==> src/rtl/cdr_os.sv <==
// Oversampling clock-data recovery: synchronizes the raw serial line, realigns phase on each
// transition, samples one bit per OSR clocks, grades transitions and tracks lock.
module cdr_os #(
  parameter int OSR         = 4,
  parameter int SYNC_STAGES = 3,
  parameter int SAMPLE_PH   = 1,
  parameter int TOL         = 1,
  parameter int LOCK_CNT    = 16,
  parameter int UNLOCK_ERR  = 4,
  parameter int MAX_RUN     = 16,
  parameter int ERRW        = 16
) (
  input  logic            i_clk,
  input  logic            i_res_n,
  input  logic            i_SerialData,
  input  logic            i_err_clr,
  output logic            o_RecoveryData,
  output logic            o_DataEn,
  output logic            o_err,
  output logic            o_timeout,
  output logic            o_locked,
  output logic [ERRW-1:0] o_err_cnt
);

  localparam int TOP  = SYNC_STAGES - 1;
  localparam int PHW  = (OSR > 1) ? $clog2(OSR) : 1;
  localparam int RUNW = $clog2(MAX_RUN + 1);
  localparam int GW   = $clog2(LOCK_CNT + 1);
  localparam int LVW  = $clog2(UNLOCK_ERR + 1);

  localparam logic [PHW-1:0]  PH_LAST   = PHW'(OSR - 1);
  localparam logic [PHW-1:0]  PH_SAMPLE = PHW'(SAMPLE_PH);
  localparam logic [PHW-1:0]  PH_EARLY  = PHW'(OSR - 1 - TOL);
  localparam logic [PHW-1:0]  PH_LATE   = PHW'(TOL);
  localparam logic [RUNW-1:0] RUN_MAX   = RUNW'(MAX_RUN);
  localparam logic [RUNW-1:0] RUN_LAST  = RUNW'(MAX_RUN - 1);
  localparam logic [GW-1:0]   G_LAST    = GW'(LOCK_CNT - 1);
  localparam logic [LVW-1:0]  LV_LAST   = LVW'(UNLOCK_ERR - 1);

  typedef enum logic {ACQ, LOCKED} state_t;

  logic [SYNC_STAGES-1:0] sync_q;
  logic                   ts_q;
  logic [PHW-1:0]         ph;
  logic [RUNW-1:0]        run_cnt;
  state_t                 state;
  logic [GW-1:0]          gcnt;
  logic [LVW-1:0]         lvl;

  logic ts, sample_now, in_win, bad_ts, good_ts, timeout_now;

  // NOTE: combinational terms are continuous assigns, so no path can be left unassigned and infer a latch.
  assign ts          = sync_q[TOP] ^ sync_q[TOP-1];
  assign sample_now  = (ph == PH_SAMPLE);
  assign in_win      = (ph >= PH_EARLY) || (ph < PH_LATE);
  // A transition right after another one is a glitch, whatever the phase says.
  assign bad_ts      = ts && (!in_win || ts_q);
  assign good_ts     = ts && !bad_ts;
  assign timeout_now = !ts && sample_now && (run_cnt == RUN_LAST);

  // NOTE: all state here uses non-blocking assignments so every register sees pre-edge values.
  always_ff @(posedge i_clk or negedge i_res_n) begin
    if (!i_res_n) begin
      sync_q         <= '0;
      ts_q           <= 1'b0;
      ph             <= '0;
      run_cnt        <= '0;
      o_RecoveryData <= 1'b0;
      o_DataEn       <= 1'b0;
      o_err          <= 1'b0;
      o_timeout      <= 1'b0;
      o_err_cnt      <= '0;
    end else begin
      sync_q <= {sync_q[SYNC_STAGES-2:0], i_SerialData};
      ts_q   <= ts;

      if (ts || ph == PH_LAST) ph <= '0;
      else                     ph <= ph + PHW'(1);

      o_DataEn <= sample_now;
      if (sample_now) o_RecoveryData <= sync_q[TOP];

      o_err     <= bad_ts;
      o_timeout <= timeout_now;

      // Holds at MAX_RUN after a timeout so the pulse fires only once per run.
      if (ts)                                  run_cnt <= '0;
      else if (sample_now && run_cnt != RUN_MAX) run_cnt <= run_cnt + RUNW'(1);

      if (i_err_clr)                 o_err_cnt <= '0;
      else if (o_err && ~&o_err_cnt) o_err_cnt <= o_err_cnt + ERRW'(1);
    end
  end

  always_ff @(posedge i_clk or negedge i_res_n) begin
    if (!i_res_n) begin
      state    <= ACQ;
      gcnt     <= '0;
      lvl      <= '0;
      o_locked <= 1'b0;
    end else begin
      o_locked <= (state == LOCKED);
      case (state)
        ACQ: begin
          if (good_ts) begin
            if (gcnt == G_LAST) begin
              state <= LOCKED;
              gcnt  <= '0;
              lvl   <= '0;
            end else begin
              gcnt <= gcnt + GW'(1);
            end
          end else if (bad_ts || timeout_now) begin
            gcnt <= '0;
          end
        end
        LOCKED: begin
          if (timeout_now) begin
            state <= ACQ;
            gcnt  <= '0;
            lvl   <= '0;
          end else if (bad_ts) begin
            if (lvl == LV_LAST) begin
              state <= ACQ;
              gcnt  <= '0;
              lvl   <= '0;
            end else begin
              lvl <= lvl + LVW'(1);
            end
          end else if (good_ts && lvl != '0) begin
            lvl <= lvl - LVW'(1);
          end
        end
        default: state <= ACQ;
      endcase
    end
  end

endmodule

==> config.mk <==
export PLATFORM = asap7
export DESIGN_NAME = cdr_os
export DESIGN_NICKNAME = d
export VERILOG_FILES = /design/src/rtl/cdr_os.sv
export SDC_FILE = /design/constraint.sdc
export NUM_CORES = 1
export LEC_CHECK = 0
export BUFFER_PORTS_ARGS = -buffer_cell BUFx4_ASAP7_75t_R
export CORE_AREA = 1 1 12.5 8.1
export CORNER = WC
export DETAILED_ROUTE_END_ITERATION = 12
export DIE_AREA = 0 0 13.5 9.1
export PLACE_DENSITY_LB_ADDON = 0.25
export RECOVER_POWER = 25
export SLEW_MARGIN = 30
export SYNTH_ARGS = -nofsm -noshare
export SYNTH_HDL_FRONTEND = slang
export SYNTH_SLANG_ARGS = --single-unit
export TNS_END_PERCENT = 1
==> constraint.sdc <==
# times in ps, capacitances in fF
create_clock -name i_clk -period 490 [get_ports i_clk]
set_input_delay 24.5 -clock i_clk [delete_from_list [all_inputs] [get_ports i_clk]]
set_output_delay 24.5 -clock i_clk [all_outputs]
set_load 1 [all_outputs]
==> asap7_excerpts/config.mk <==
# Excerpt of asap7/config.mk
# The design's config.mk overrides what is set with ?=.
export DONT_USE_CELLS          = *x1p*_ASAP7* *xp*_ASAP7*
export DONT_USE_CELLS          += SDF* ICG*
export MIN_ROUTING_LAYER       ?= M2
export MIN_CLK_ROUTING_LAYER   ?= M4
export MAX_ROUTING_LAYER       ?= M7
==> asap7_excerpts/tech.lef <==
# Excerpt of asap7/lef/asap7_tech_1x_201209.lef
LAYER M2
  TYPE ROUTING ;
  DIRECTION HORIZONTAL ;
  WIDTH 0.018 ;
  PITCH 0.045 0.036 ;
END M2
LAYER M3
  TYPE ROUTING ;
  DIRECTION VERTICAL ;
  PITCH 0.036 ;
  WIDTH 0.018 ;
END M3
LAYER M4
  TYPE ROUTING ;
  DIRECTION HORIZONTAL ;
  PITCH 0.048 ;
  WIDTH 0.024 ;
END M4
LAYER M5
  TYPE ROUTING ;
  DIRECTION VERTICAL ;
  PITCH 0.048 ;
  WIDTH 0.024 ;
END M5
LAYER M6
  TYPE ROUTING ;
  DIRECTION HORIZONTAL ;
  PITCH 0.064 ;
  WIDTH 0.032 ;
END M6
LAYER M7
  TYPE ROUTING ;
  DIRECTION VERTICAL ;
  PITCH 0.064 ;
  WIDTH 0.032 ;
  TYPE ROUTING ;
  DIRECTION VERTICAL ;
END M7
# Excerpt of asap7/lef/asap7sc7p5t_28_R_1x_220121a.lef
SITE asap7sc7p5t
  CLASS CORE ;
  SIZE 0.054 BY 0.270 ;
END asap7sc7p5t
==> asap7_excerpts/setRC.tcl <==
# Excerpt of asap7/setRC.tcl
# Resistance in kohm and capacitance in fF, per um of wire. Final timing uses extracted values instead.
set_layer_rc -layer M2 -resistance 4.62311E-02 -capacitance 1.84542E-01
set_layer_rc -layer M3 -resistance 3.63251E-02 -capacitance 1.53955E-01
set_layer_rc -layer M4 -resistance 2.03083E-02 -capacitance 1.89434E-01
set_layer_rc -layer M5 -resistance 1.93005E-02 -capacitance 1.71593E-01
set_layer_rc -layer M6 -resistance 1.18619E-02 -capacitance 1.76146E-01
set_layer_rc -layer M7 -resistance 1.25311E-02 -capacitance 1.47030E-01
set_wire_rc -signal -resistance 3.23151E-02 -capacitance 1.73323E-01
set_wire_rc -clock -resistance 5.13971E-02 -capacitance 1.44549E-01
==> asap7_excerpts/cells.lib <==
/* Excerpt of the cell library that the flow read, with its values unchanged. It holds, for a
   selection of cell families, the type with the most total area after synthesis (run 1). Some cells
   of the worst setup path after layout (run 1) are included. Some of that path's arcs have their
   delay table, with only the index points near the path's slews and loads. Where several tables fit
   an arc's edges, the slowest sets its delay; tables that set no delay on this path are left out.
   Further tables are examples, with their first few index points only. All files have the units and
   conditions of the first. Other cells, attributes and tables are omitted. */
/* asap7/lib/NLDM/asap7sc7p5t_INVBUF_RVT_SS_nldm_220122.lib.gz */
library (asap7sc7p5t_INVBUF_RVT_SS_nldm_211120) {
  delay_model : table_lookup;
  capacitive_load_unit (1,ff);
  leakage_power_unit : "1pW";
  time_unit : "1ps";
  voltage_unit : "1V";
  nom_temperature : 100;
  nom_voltage : 0.63;
  operating_conditions (PVT_0P63V_100C) {
    process : 1;
    temperature : 100;
    voltage : 0.63;
  }
  lu_table_template (delay_template_7x7_x1) {
    variable_1 : input_net_transition;
    variable_2 : total_output_net_capacitance;
  }
  power_lut_template (power_template_7x7_x1) {
    variable_1 : input_transition_time;
    variable_2 : total_output_net_capacitance;
  }
  cell (BUFx2_ASAP7_75t_R) {
    area : 0.0729;
    pin (Y) {
      direction : output;
      function : "A";
      timing () {
        related_pin : "A";
        timing_sense : positive_unate;
        timing_type : combinational;
        cell_rise (delay_template_7x7_x1) {
          index_1 ("20, 40");
          index_2 ("5.76, 11.52");
          values ( \
            "44.8399, 63.53", \
            "51.6744, 70.2806" \
          );
        }
      }
    }
    pin (A) {
      direction : input;
      capacitance : 0.5065;
    }
  }
  cell (INVx1_ASAP7_75t_R) {
    area : 0.04374;
    leakage_power () {
      value : 707.158;
    }
    pin (Y) {
      direction : output;
      function : "!A";
      internal_power () {
        related_pin : "A";
        rise_power (power_template_7x7_x1) {
          index_1 ("5, 10, 20");
          index_2 ("0.72, 1.44, 2.88");
          values ( \
            "0.0958784, 0.0973585, 0.0984107", \
            "0.0931376, 0.0952473, 0.0964876", \
            "0.0899971, 0.0914557, 0.09301" \
          );
        }
      }
    }
    pin (A) {
      direction : input;
      capacitance : 0.578766;
    }
  }
}
/* asap7/lib/NLDM/asap7sc7p5t_OA_RVT_SS_nldm_211120.lib.gz */
library (asap7sc7p5t_OA_RVT_SS_nldm_211120) {
  lu_table_template (delay_template_7x7_x1) {
    variable_1 : input_net_transition;
    variable_2 : total_output_net_capacitance;
  }
  cell (OA211x2_ASAP7_75t_R) {
    area : 0.11664;
    pin (Y) {
      direction : output;
      function : "(A1 * B * C) + (A2 * B * C)";
      timing () {
        related_pin : "B";
        timing_sense : positive_unate;
        timing_type : combinational;
        when : "(A1 * A2 * C)";
        cell_fall (delay_template_7x7_x1) {
          index_1 ("20, 40");
          index_2 ("1.44, 2.88, 5.76");
          values ( \
            "57.5715, 63.7942, 73.5612", \
            "64.5959, 70.8144, 80.6286" \
          );
        }
      }
    }
    pin (A1) {
      direction : input;
      capacitance : 0.452518;
    }
    pin (A2) {
      direction : input;
      capacitance : 0.481403;
    }
    pin (B) {
      direction : input;
      capacitance : 0.364942;
    }
    pin (C) {
      direction : input;
      capacitance : 0.375156;
    }
  }
  cell (OAI21x1_ASAP7_75t_R) {
    area : 0.11664;
    leakage_power () {
      value : 1909.21;
    }
    pin (Y) {
      direction : output;
      function : "(!A1 * !A2) + (!B)";
    }
    pin (A1) {
      direction : input;
      capacitance : 1.02824;
    }
    pin (A2) {
      direction : input;
      capacitance : 0.874367;
    }
    pin (B) {
      direction : input;
      capacitance : 1.16756;
    }
  }
}
/* asap7/lib/NLDM/asap7sc7p5t_SEQ_RVT_SS_nldm_220123.lib */
library (asap7sc7p5t_SEQ_RVT_SS_nldm_220123) {
  lu_table_template (delay_template_7x7) {
    variable_1 : input_net_transition;
    variable_2 : total_output_net_capacitance;
  }
  power_lut_template (passive_power_template_7x1) {
    variable_1 : input_transition_time;
  }
  cell (DFFASRHQNx1_ASAP7_75t_R) {
    area : 0.37908;
    leakage_power () {
      value : 4004.39;
    }
    pin (QN) {
      direction : output;
      function : "IQN";
      timing () {
        related_pin : "CLK";
        timing_sense : non_unate;
        timing_type : rising_edge;
        cell_fall (delay_template_7x7) {
          index_1 ("10, 20, 40");
          index_2 ("0.72, 1.44");
          values ( \
            "82.1774, 91.5516", \
            "85.879, 95.2297", \
            "92.7843, 102.134" \
          );
        }
      }
    }
    pin (CLK) {
      direction : input;
      capacitance : 0.433982;
      internal_power () {
        when : "(!D * !RESETN * !SETN * !QN)";
        rise_power (passive_power_template_7x1) {
          index_1 ("5, 10");
          values ( \
            "0.212268, 0.210696" \
          );
        }
      }
    }
    pin (D) {
      direction : input;
      capacitance : 0.527811;
    }
    pin (RESETN) {
      direction : input;
      capacitance : 0.704025;
    }
    pin (SETN) {
      direction : input;
      capacitance : 1.02641;
    }
    ff (IQN,IQNN) {
      clear : "!SETN";
      clocked_on : "CLK";
      next_state : "!D";
      preset : "!RESETN";
    }
  }
}
/* asap7/lib/NLDM/asap7sc7p5t_SIMPLE_RVT_SS_nldm_211120.lib.gz */
library (asap7sc7p5t_SIMPLE_RVT_SS_nldm_211120) {
  lu_table_template (delay_template_7x7_x1) {
    variable_1 : input_net_transition;
    variable_2 : total_output_net_capacitance;
  }
  cell (NOR3x2_ASAP7_75t_R) {
    area : 0.2916;
    pin (Y) {
      direction : output;
      function : "(!A * !B * !C)";
      timing () {
        related_pin : "B";
        timing_sense : negative_unate;
        timing_type : combinational;
        cell_rise (delay_template_7x7_x1) {
          index_1 ("40, 80, 160");
          index_2 ("1.44, 2.88");
          values ( \
            "24.7078, 30.2821", \
            "28.9238, 35.7626", \
            "32.6446, 41.6706" \
          );
        }
      }
    }
    pin (A) {
      direction : input;
      capacitance : 2.50344;
    }
    pin (B) {
      direction : input;
      capacitance : 2.43679;
    }
    pin (C) {
      direction : input;
      capacitance : 2.24021;
    }
  }
  cell (OR4x1_ASAP7_75t_R) {
    area : 0.10206;
    pin (Y) {
      direction : output;
      function : "(A) + (B) + (C) + (D)";
      timing () {
        related_pin : "D";
        timing_sense : positive_unate;
        timing_type : combinational;
        cell_fall (delay_template_7x7_x1) {
          index_1 ("40, 80");
          index_2 ("2.88, 5.76");
          values ( \
            "79.3043, 96.0238", \
            "84.9038, 101.72" \
          );
        }
      }
    }
    pin (A) {
      direction : input;
      capacitance : 0.553988;
    }
    pin (B) {
      direction : input;
      capacitance : 0.50988;
    }
    pin (C) {
      direction : input;
      capacitance : 0.505853;
    }
    pin (D) {
      direction : input;
      capacitance : 0.524946;
    }
  }
  cell (OR4x2_ASAP7_75t_R) {
    area : 0.11664;
    pin (Y) {
      direction : output;
      function : "(A) + (B) + (C) + (D)";
      timing () {
        related_pin : "D";
        timing_sense : positive_unate;
        timing_type : combinational;
        cell_fall (delay_template_7x7_x1) {
          index_1 ("40, 80, 160");
          index_2 ("5.76, 11.52");
          values ( \
            "95.3649, 113.635", \
            "101.082, 119.359", \
            "110.003, 128.735" \
          );
        }
      }
    }
    pin (A) {
      direction : input;
      capacitance : 0.552405;
    }
    pin (B) {
      direction : input;
      capacitance : 0.507768;
    }
    pin (C) {
      direction : input;
      capacitance : 0.505396;
    }
    pin (D) {
      direction : input;
      capacitance : 0.523285;
    }
  }
}
# The excerpt's cells in the synthesized netlist (run 1)
[synth_cell_usage]
columns = ["lib_cell", "count", "area_um2"]
rows = [
  ["DFFASRHQNx1", 41, 15.542],
  ["INVx1", 40, 1.750],
  ["OAI21x1", 15, 1.750],
  ["OA211x2", 14, 1.633],
  ["BUFx2", 13, 0.948],
  ["OR4x1", 7, 0.714],
  ["NOR3x2", 1, 0.292],
  ["OR4x2", 1, 0.117],
  ["other types (23)", 96, 10.352],
  ["all cells", 228, 33.097],
]

# Worst setup path after layout (run 1), arc by arc
# With extracted wires. A load is pins plus wire; the timer also models wire resistance, so a delay can differ from the table's value at that load.
[layout_path_start]
kind = "flip-flop to flip-flop"
launch_clock_arrival_ps = 80.8
[layout_arcs]
columns = ["lib_cell", "arc", "edges", "input_wire_delay_ps", "input_slew_ps", "load_fF", "arc_delay_ps", "out_arrival_ps"]
rows = [
  ["DFFASRHQNx1", "CLK to QN", "rise to fall", 0.0, 36.2, 1.43, 100.6, 181.4],
  ["OR4x1", "D to Y", "fall to fall", 0.1, 44.3, 4.41, 88.2, 269.7],
  ["OR4x2", "D to Y", "fall to fall", 1.0, 62.4, 5.77, 98.2, 368.9],
  ["NOR3x2", "B to Y", "fall to rise", 0.8, 51.9, 1.84, 27.6, 397.3],
  ["BUFx2", "A to Y", "rise to rise", 0.1, 34.4, 9.52, 61.1, 458.5],
  ["OAI21x1", "A2 to Y", "rise to fall", 1.8, 76.3, 0.42, 22.1, 482.4],
  ["OA211x2", "B to Y", "fall to fall", 0.0, 22.5, 0.59, 54.8, 537.2],
]
[layout_path_end]
t_arrival_ps = 537.2
t_required_ps = 569.5
path_slack_ps = 32.3

==> results.md, run 1 <==
* # diodes at 0
* Max rail drop VDD at 1.17 mV
* CTS tree: built
* DRC at 0
* First-pass GRT wire length at about 900 µm
* Synth Register Bits at 41
* GRT M3 Usage at 8.98%
* GRT Total Usage at 5.73%
* # hold bufs at CTS at 7
* Hold Path Sink: o_err_cnt[13]
* Row cnt at 26
* Root Driver: BUFx4
* Fill cell count at 409
* Crit. End Element: register
* Total leakage power at 453 nW
* Core footprint at 80.4 µm²
* Gpl congestion at 0.565
* Post-CTS Setup Bufs at 0
* Vert. Die Dim at 9.10 µm
* Max-slew violations at 0
* Pwr dens at 3440 nW/µm²
* Yosys top cell by area: DFFASRHQNx1
* Max frequency at 2180 MHz
* Pwr Total at roughly 0.00014 W
* Area contributors post-synth: DFFASRHQNx1 47%, INVx1 5.3%, OAI21x1 5.3%
* RR Endpoint: o_err_cnt[0]
* Power share of the clock group at 34.5%
* Critical Path Start Type: register
* Avg WL per Cell at 1.54 µm
* Vias per cell at ~6.4
* Starting density of the core at 41.2%
* Placed cell count at 336
* Post-Syn Area at around 33 µm²
* Drt total wl at between 500 and 600 µm
* Final period util at around 93%
* Max_cap viols at 0
* Sum of net half-perimeters after detailed placement at 407 µm
* Final setup fails at 0
* Largest net degree at the start of global routing at 42
* Vias at roughly 2200
* Register Area at 15.5 µm²
* Switching Share at approximately a third
* Max clock buf depth at 2
* WHS Path Cells at 4
* Synth top area share at between 40% and 50%
* Switch Pwr at 0.0000441 W
* Final Hold Fails at 0
* Total of warnings raised by yosys at 1
* GRT M4 Usage at 2.67%
* Fin util at 48.8%
* CTS clk-pin slew, worst paths at between 30 and 40 ps
* Comb power frac at 20.8%
* Setup tns final at 0 ps
* Multi-input logic area at roughly 14 µm²
* Layout Nets at 303
* Sink Count at about 40
* Worst Path Arrival at 537 ps
* CTS Buf Count at 5
* CP Class: reg -> reg
* Syn avg cell area at roughly 0.15 µm²
* First-pass DRT Iterations at 3
* Cell Int Power at 0.0000905 W
* Tmin final at ~460 ps
* Boundary Pins at 25
* Global route total overflow at 0
* Most frequent cells in the layout: 41 x DFFASRHQNx1, 41 x TIEHIx1, 40 x INVx1
* IO Port Bufs at 24
* GR Util M2 at 15.0%
* Worst-skew pair later-pin latency at 81 ps
* Sequential fraction of the synthesis area at 47.0%
* Outcome: completed
* Vias in the first global route at 1899
* DIE AREA at 123 µm²
* Register-to-Register Path Depth at 6
* Critical Path RT at 569 ps
* Hold path start: i_err_clr
* Cells after Synth at 228
* Share of cells above drive strength 1 at 33.3%
* Slew HR at 13.4%
* FF-to-FF Start: o_err_cnt[3]
* Htree depth at 2
* Least-Margin Pin Slew at 277 ps
* First-iteration detailed-routing DRC count at 50
* Final ANT Viol Nets at 0
* Syn-to-layout area delta at 18.5%
* Worst R2R Setup Slack at 32 ps
* Final instance count without filler cells at 352
* Layout Skew at 5.49 ps
* Synth unique cells at 31
* Unrepaired setup endpoints after global routing: false
* Hold Path Class: in -> reg
* Chip Width at 13.5 µm
* Register share of total power at 44.7%
* Critical-path maximum fanout at 11
* GRT Max-Usage Layer: M2
flip-flops by register name, summed over array words and instances, names as in the netlist, 2 cells and up:
register,flops
o_err_cnt,16
gcnt,5
run_cnt,5
lvl,3
sync_q,3
ph,2
metrics by stage:
step / hold WS [ps] / worst slack (ps) / instance area (µm²)
2_1_floorplan: -3.75 / 1.68 / 34.8
3_3_place_gp: 43.1 / 45.3 / 37.8
3_5_place_dp: 43.1 / 36.2 / 37.8
4_1_cts: 1.98 / 34.9 / 39.2
5_1_grt: 14.8 / 18.0 / 39.2
6_report: 15.8 / 32.3 / 39.2
cell type report:
type | count | share of cell area (%)
clock inverter | 1 | 0.186
tie | 41 | 4.57
multi-input combinational | 126 | 35.3
sequential | 41 | 39.6
clock buffer | 7 | 1.93
inverter | 40 | 4.46
tap | 52 | 3.87
timing repair buffer | 44 | 10.0
synthesized netlist by cell type:
cell type and number:
DFFASRHQNx1 41, INVx1 40, OAI21x1 15, OA211x2 14
OR3x1 14, BUFx2 13, OA21x2 10, AND2x2 9
NAND2x1 8, OR4x1 7, AND3x1 6, AO21x1 6
BUFx6f 6, AOI21x1 5, NOR2x1 5, OR2x2 5
OR5x1 5, OA31x2 3, XNOR2x2 3, AND4x1 2
AND5x1 1, AO211x2 1, AO221x1 1, AOI221x1 1
BUFx3 1, NAND3x1 1, NOR3x1 1, NOR3x2 1
OR4x2 1, TIEHIx1 1, XOR2x2 1
kinds of logic (layout without fill, tap and decap cells):
| logic type | count (synthesis) | in the layout | synth area share, % |
|---|---|---|---|
| buffers and inverters | 60 | 92 | 11.1 |
| flip-flops | 41 | 41 | 47.0 |
| other | 1 | 41 | 0.132 |
| XOR/XNOR | 4 | 4 | 1.94 |
| AO/OA/AOI/OAI | 56 | 56 | 20.4 |
| AND/OR/NAND/NOR | 66 | 66 | 19.5 |
critical path: stages, from the launching register on:
cell	delay, ps
DFFASRHQNx1	101
OR4x1	88
OR4x2	98
NOR3x2	28
BUFx2	61
OAI21x1	22
OA211x2	55
worst max path at each step:
stage                      start  slack, ps      endpoint  cells past startpoint
floorplan           o_err_cnt[0]          2  o_err_cnt[0]                      7
global placement    o_err_cnt[3]         45  o_err_cnt[0]                      6
detailed placement  o_err_cnt[3]         36  o_err_cnt[0]                      6
CTS                 o_err_cnt[3]         35  o_err_cnt[0]                      6
global route        o_err_cnt[3]         18  o_err_cnt[1]                      6
finish              o_err_cnt[3]         32  o_err_cnt[0]                      6
power groups by stage:
stage / logic, W / clock network [W] / registers, W
after detailed placement: 0.0000274 / 0 / 0.0000618
after global placement: 0.0000273 / 0 / 0.0000617
final: 0.0000281 / 0.0000465 / 0.0000603
after CTS: 0.0000283 / 0.0000478 / 0.0000603
after global routing: 0.0000298 / 0.0000499 / 0.0000607
after floorplan: 0.0000213 / 0 / 0.0000613
routing by layer:
| metal | vias to the layer above | routed length [µm] |
|---|---|---|
| M1 | 861 | - |
| M2 | 1232 | 247 |
| M3 | 127 | 221 |
| M5 | 0 | 16 |
| M4 | 24 | 57 |
| M7 | - | 0 |
| M6 | 0 | 0 |
Power figures use the tool's default switching activity.
==> run 2: changes to the inputs <==
--- a/config.mk
+++ b/config.mk
@@ -5,7 +5,7 @@
 export SDC_FILE = /design/constraint.sdc
 export NUM_CORES = 1
 export LEC_CHECK = 0
-export BUFFER_PORTS_ARGS = -buffer_cell BUFx4_ASAP7_75t_R
+export BUFFER_PORTS_ARGS = -buffer_cell BUFx2_ASAP7_75t_R
 export CORE_AREA = 1 1 12.5 8.1
 export CORNER = WC
 export DETAILED_ROUTE_END_ITERATION = 12
==> run 2 against run 1 <==
  * Worst setup slack gained 7.8 ps
  * Die area is the same
  * Worst hold slack lost 6.0 ps
  * Largest cell class unchanged
  * Register-to-register slack gained 8 ps
==> results.md, run 2 (same netlist as run 1, synthesis figures left out) <==
* CTS clk-pin slew, worst paths at 37 ps
* Crit path largest cell delay at between 90 and 100 ps
* Largest regs: o_err_cnt (16), gcnt (5), run_cnt (5)
* Chip Width at roughly 14 µm
* Post-cts resize count at 0
* Final Hold Fails at 0
* Power share of the clock group at 34.8%
* DRC at 0
* Worst Path Arrival at around 530 ps
* Tmin final at ~450 ps
* Vert. Die Dim at 9.10 µm
* CTS tree: built
* Setup tns final at 0 ps
* Comb power frac at 20.5%
* Boundary Pins at 25
* Worst hold margin at 9.84 ps
* Crit. End Element: register
* Final period util at 91.8%
* Core footprint at 80.4 µm²
* Gpl congestion at about 0.54
* Commonest non-fill, non-tap cell in the layout: BUFx2
* # diodes at 0
* Max_cap viols at 0
* CP Cell Sequence: OR5x1 -> OR4x2 -> NOR3x2 -> BUFx3 -> OAI21x1 -> OA211x2
* First-pass DRT Iterations at 3
* Total leakage power at 422 nW
* Critical-path maximum fanout at 14
* Htree depth at 2
* Post-CTS Setup Bufs at 0
* GRT Total Usage at 6.08%
* Layout Nets at a little over 300
* Vias at 2297
* Max clock buf depth at 2
* IO Port Bufs at 24
* Root Driver: BUFx4
* CTS Buf Count at 5
* Pre-CTS WS at 43.2 ps
* Worst-skew pair later-pin latency at 82 ps
* Share of cells above drive strength 1 at 34.6%
* Final instance count without filler cells at about 360
* Max frequency at 2220 MHz
* Top reg by flops: o_err_cnt
* Layout Skew at 6.05 ps
* Avg WL per Cell at 1.60 µm
* Switch Pwr at 0.0000449 W
* Fin util at between 40% and 50%
* Hold Path Class: in -> reg
* Switching Share at 33.3%
* Pwr dens at 3470 nW/µm²
* First-iteration detailed-routing DRC count at just under 70
* Sum of net half-perimeters after detailed placement at ~440 µm
* Most frequent cells in the layout: 49 x BUFx2, 41 x DFFASRHQNx1, 41 x TIEHIx1
* Row cnt at 26
* Critical Path Start Type: register
* Register share of total power at 44.7%
* Fill cell count at 418
* Placed cell count at 341
* Max-slew violations at 0
* Max rail drop VDD at 1.35 mV
* Final setup fails at 0
* Vias per cell at 6.42
* Sink Count at 41
* First-pass GRT wire length at approximately 940 µm
* Cell Int Power at 0.0000897 W
* Critical Path RT at 567 ps
* Largest net degree at the start of global routing at 15
* Max FFs per register at 16
* Unrepaired setup endpoints after global routing: false
* Final setup margin at 40.1 ps
* Outcome: completed
* Slew HR at 65.8%
* Global route total overflow at 0
* Vias in the first global route at 2037
* CP Class: reg -> reg
* DIE AREA at between 100 and 150 µm²
* Slowest cell on crit path: DFFASRHQNx1
* Final ANT Viol Nets at 0
* Least-Margin Pin Slew at roughly 110 ps
* Drt total wl at 572 µm
* # hold bufs at CTS at 9
* Syn-to-layout area delta at 17.7%
* Starting density of the core at 41.2%
-- run 2: cell type report --
type	instances	area (µm²)	share of cell area, %
clock buffer	7	0.758	1.95
clock inverter	1	0.0729	0.187
inverter	40	1.75	4.49
multi-input combinational	126	13.9	35.6
sequential	41	15.5	39.9
tap	52	1.52	3.89
tie	41	1.79	4.60
timing repair buffer	50	3.67	9.43
-- run 2: metal layers --
layer,vias up,global-route usage [%],wire [µm]
M1,873,-,-
M2,1282,16.2,261
M3,120,9.86,244
M4,22,1.96,46
M5,0,1.99,20
M6,0,0,0
M7,-,0,0
-- run 2: worst paths after layout --
check / endpoint / depth (start not counted) / startpoint / slack [ps]
min in group asynchronous: o_err_cnt[2] / 5 / i_res_n / 31
worst max-delay path: o_err_cnt[9] / 6 / o_err_cnt[8] / 40
worst max register to register: o_err_cnt[9] / 6 / o_err_cnt[8] / 40
worst min-delay path: o_err_cnt[13] / 4 / i_err_clr / 10
worst min register to register: sync_q[1] / 1 / sync_q[0] / 68
max in group asynchronous: run_cnt[0] / 6 / i_res_n / 344
-- run 2: worst max-delay path, delay by kind of cell, from the launching register on --
kind	cells	cell delay, ps
AO/OA/AOI/OAI	2	75
buffers and inverters	1	57
AND/OR/NAND/NOR	3	216
flip-flops	1	96
-- run 2: power by group through the flow --
stage | combinational, W | clock (W) | sequential (W)
floorplan | 0.0000213 | 0 | 0.0000613
global placement | 0.0000263 | 0 | 0.0000617
detailed placement | 0.0000272 | 0 | 0.0000619
CTS | 0.0000282 | 0.0000481 | 0.0000604
global route | 0.0000296 | 0.0000507 | 0.0000607
finish | 0.0000277 | 0.0000469 | 0.0000603
-- run 2: metrics by stage --
| step | cell area, µm² | total power (W) |
|---|---|---|
| after floorplan | 34.8 | 0.0000826 |
| after global placement | 37.3 | 0.0000880 |
| after detailed placement | 37.6 | 0.0000890 |
| after CTS | 39.1 | 0.000137 |
| after global routing | 39.0 | 0.000141 |
| final | 39.0 | 0.000135 |
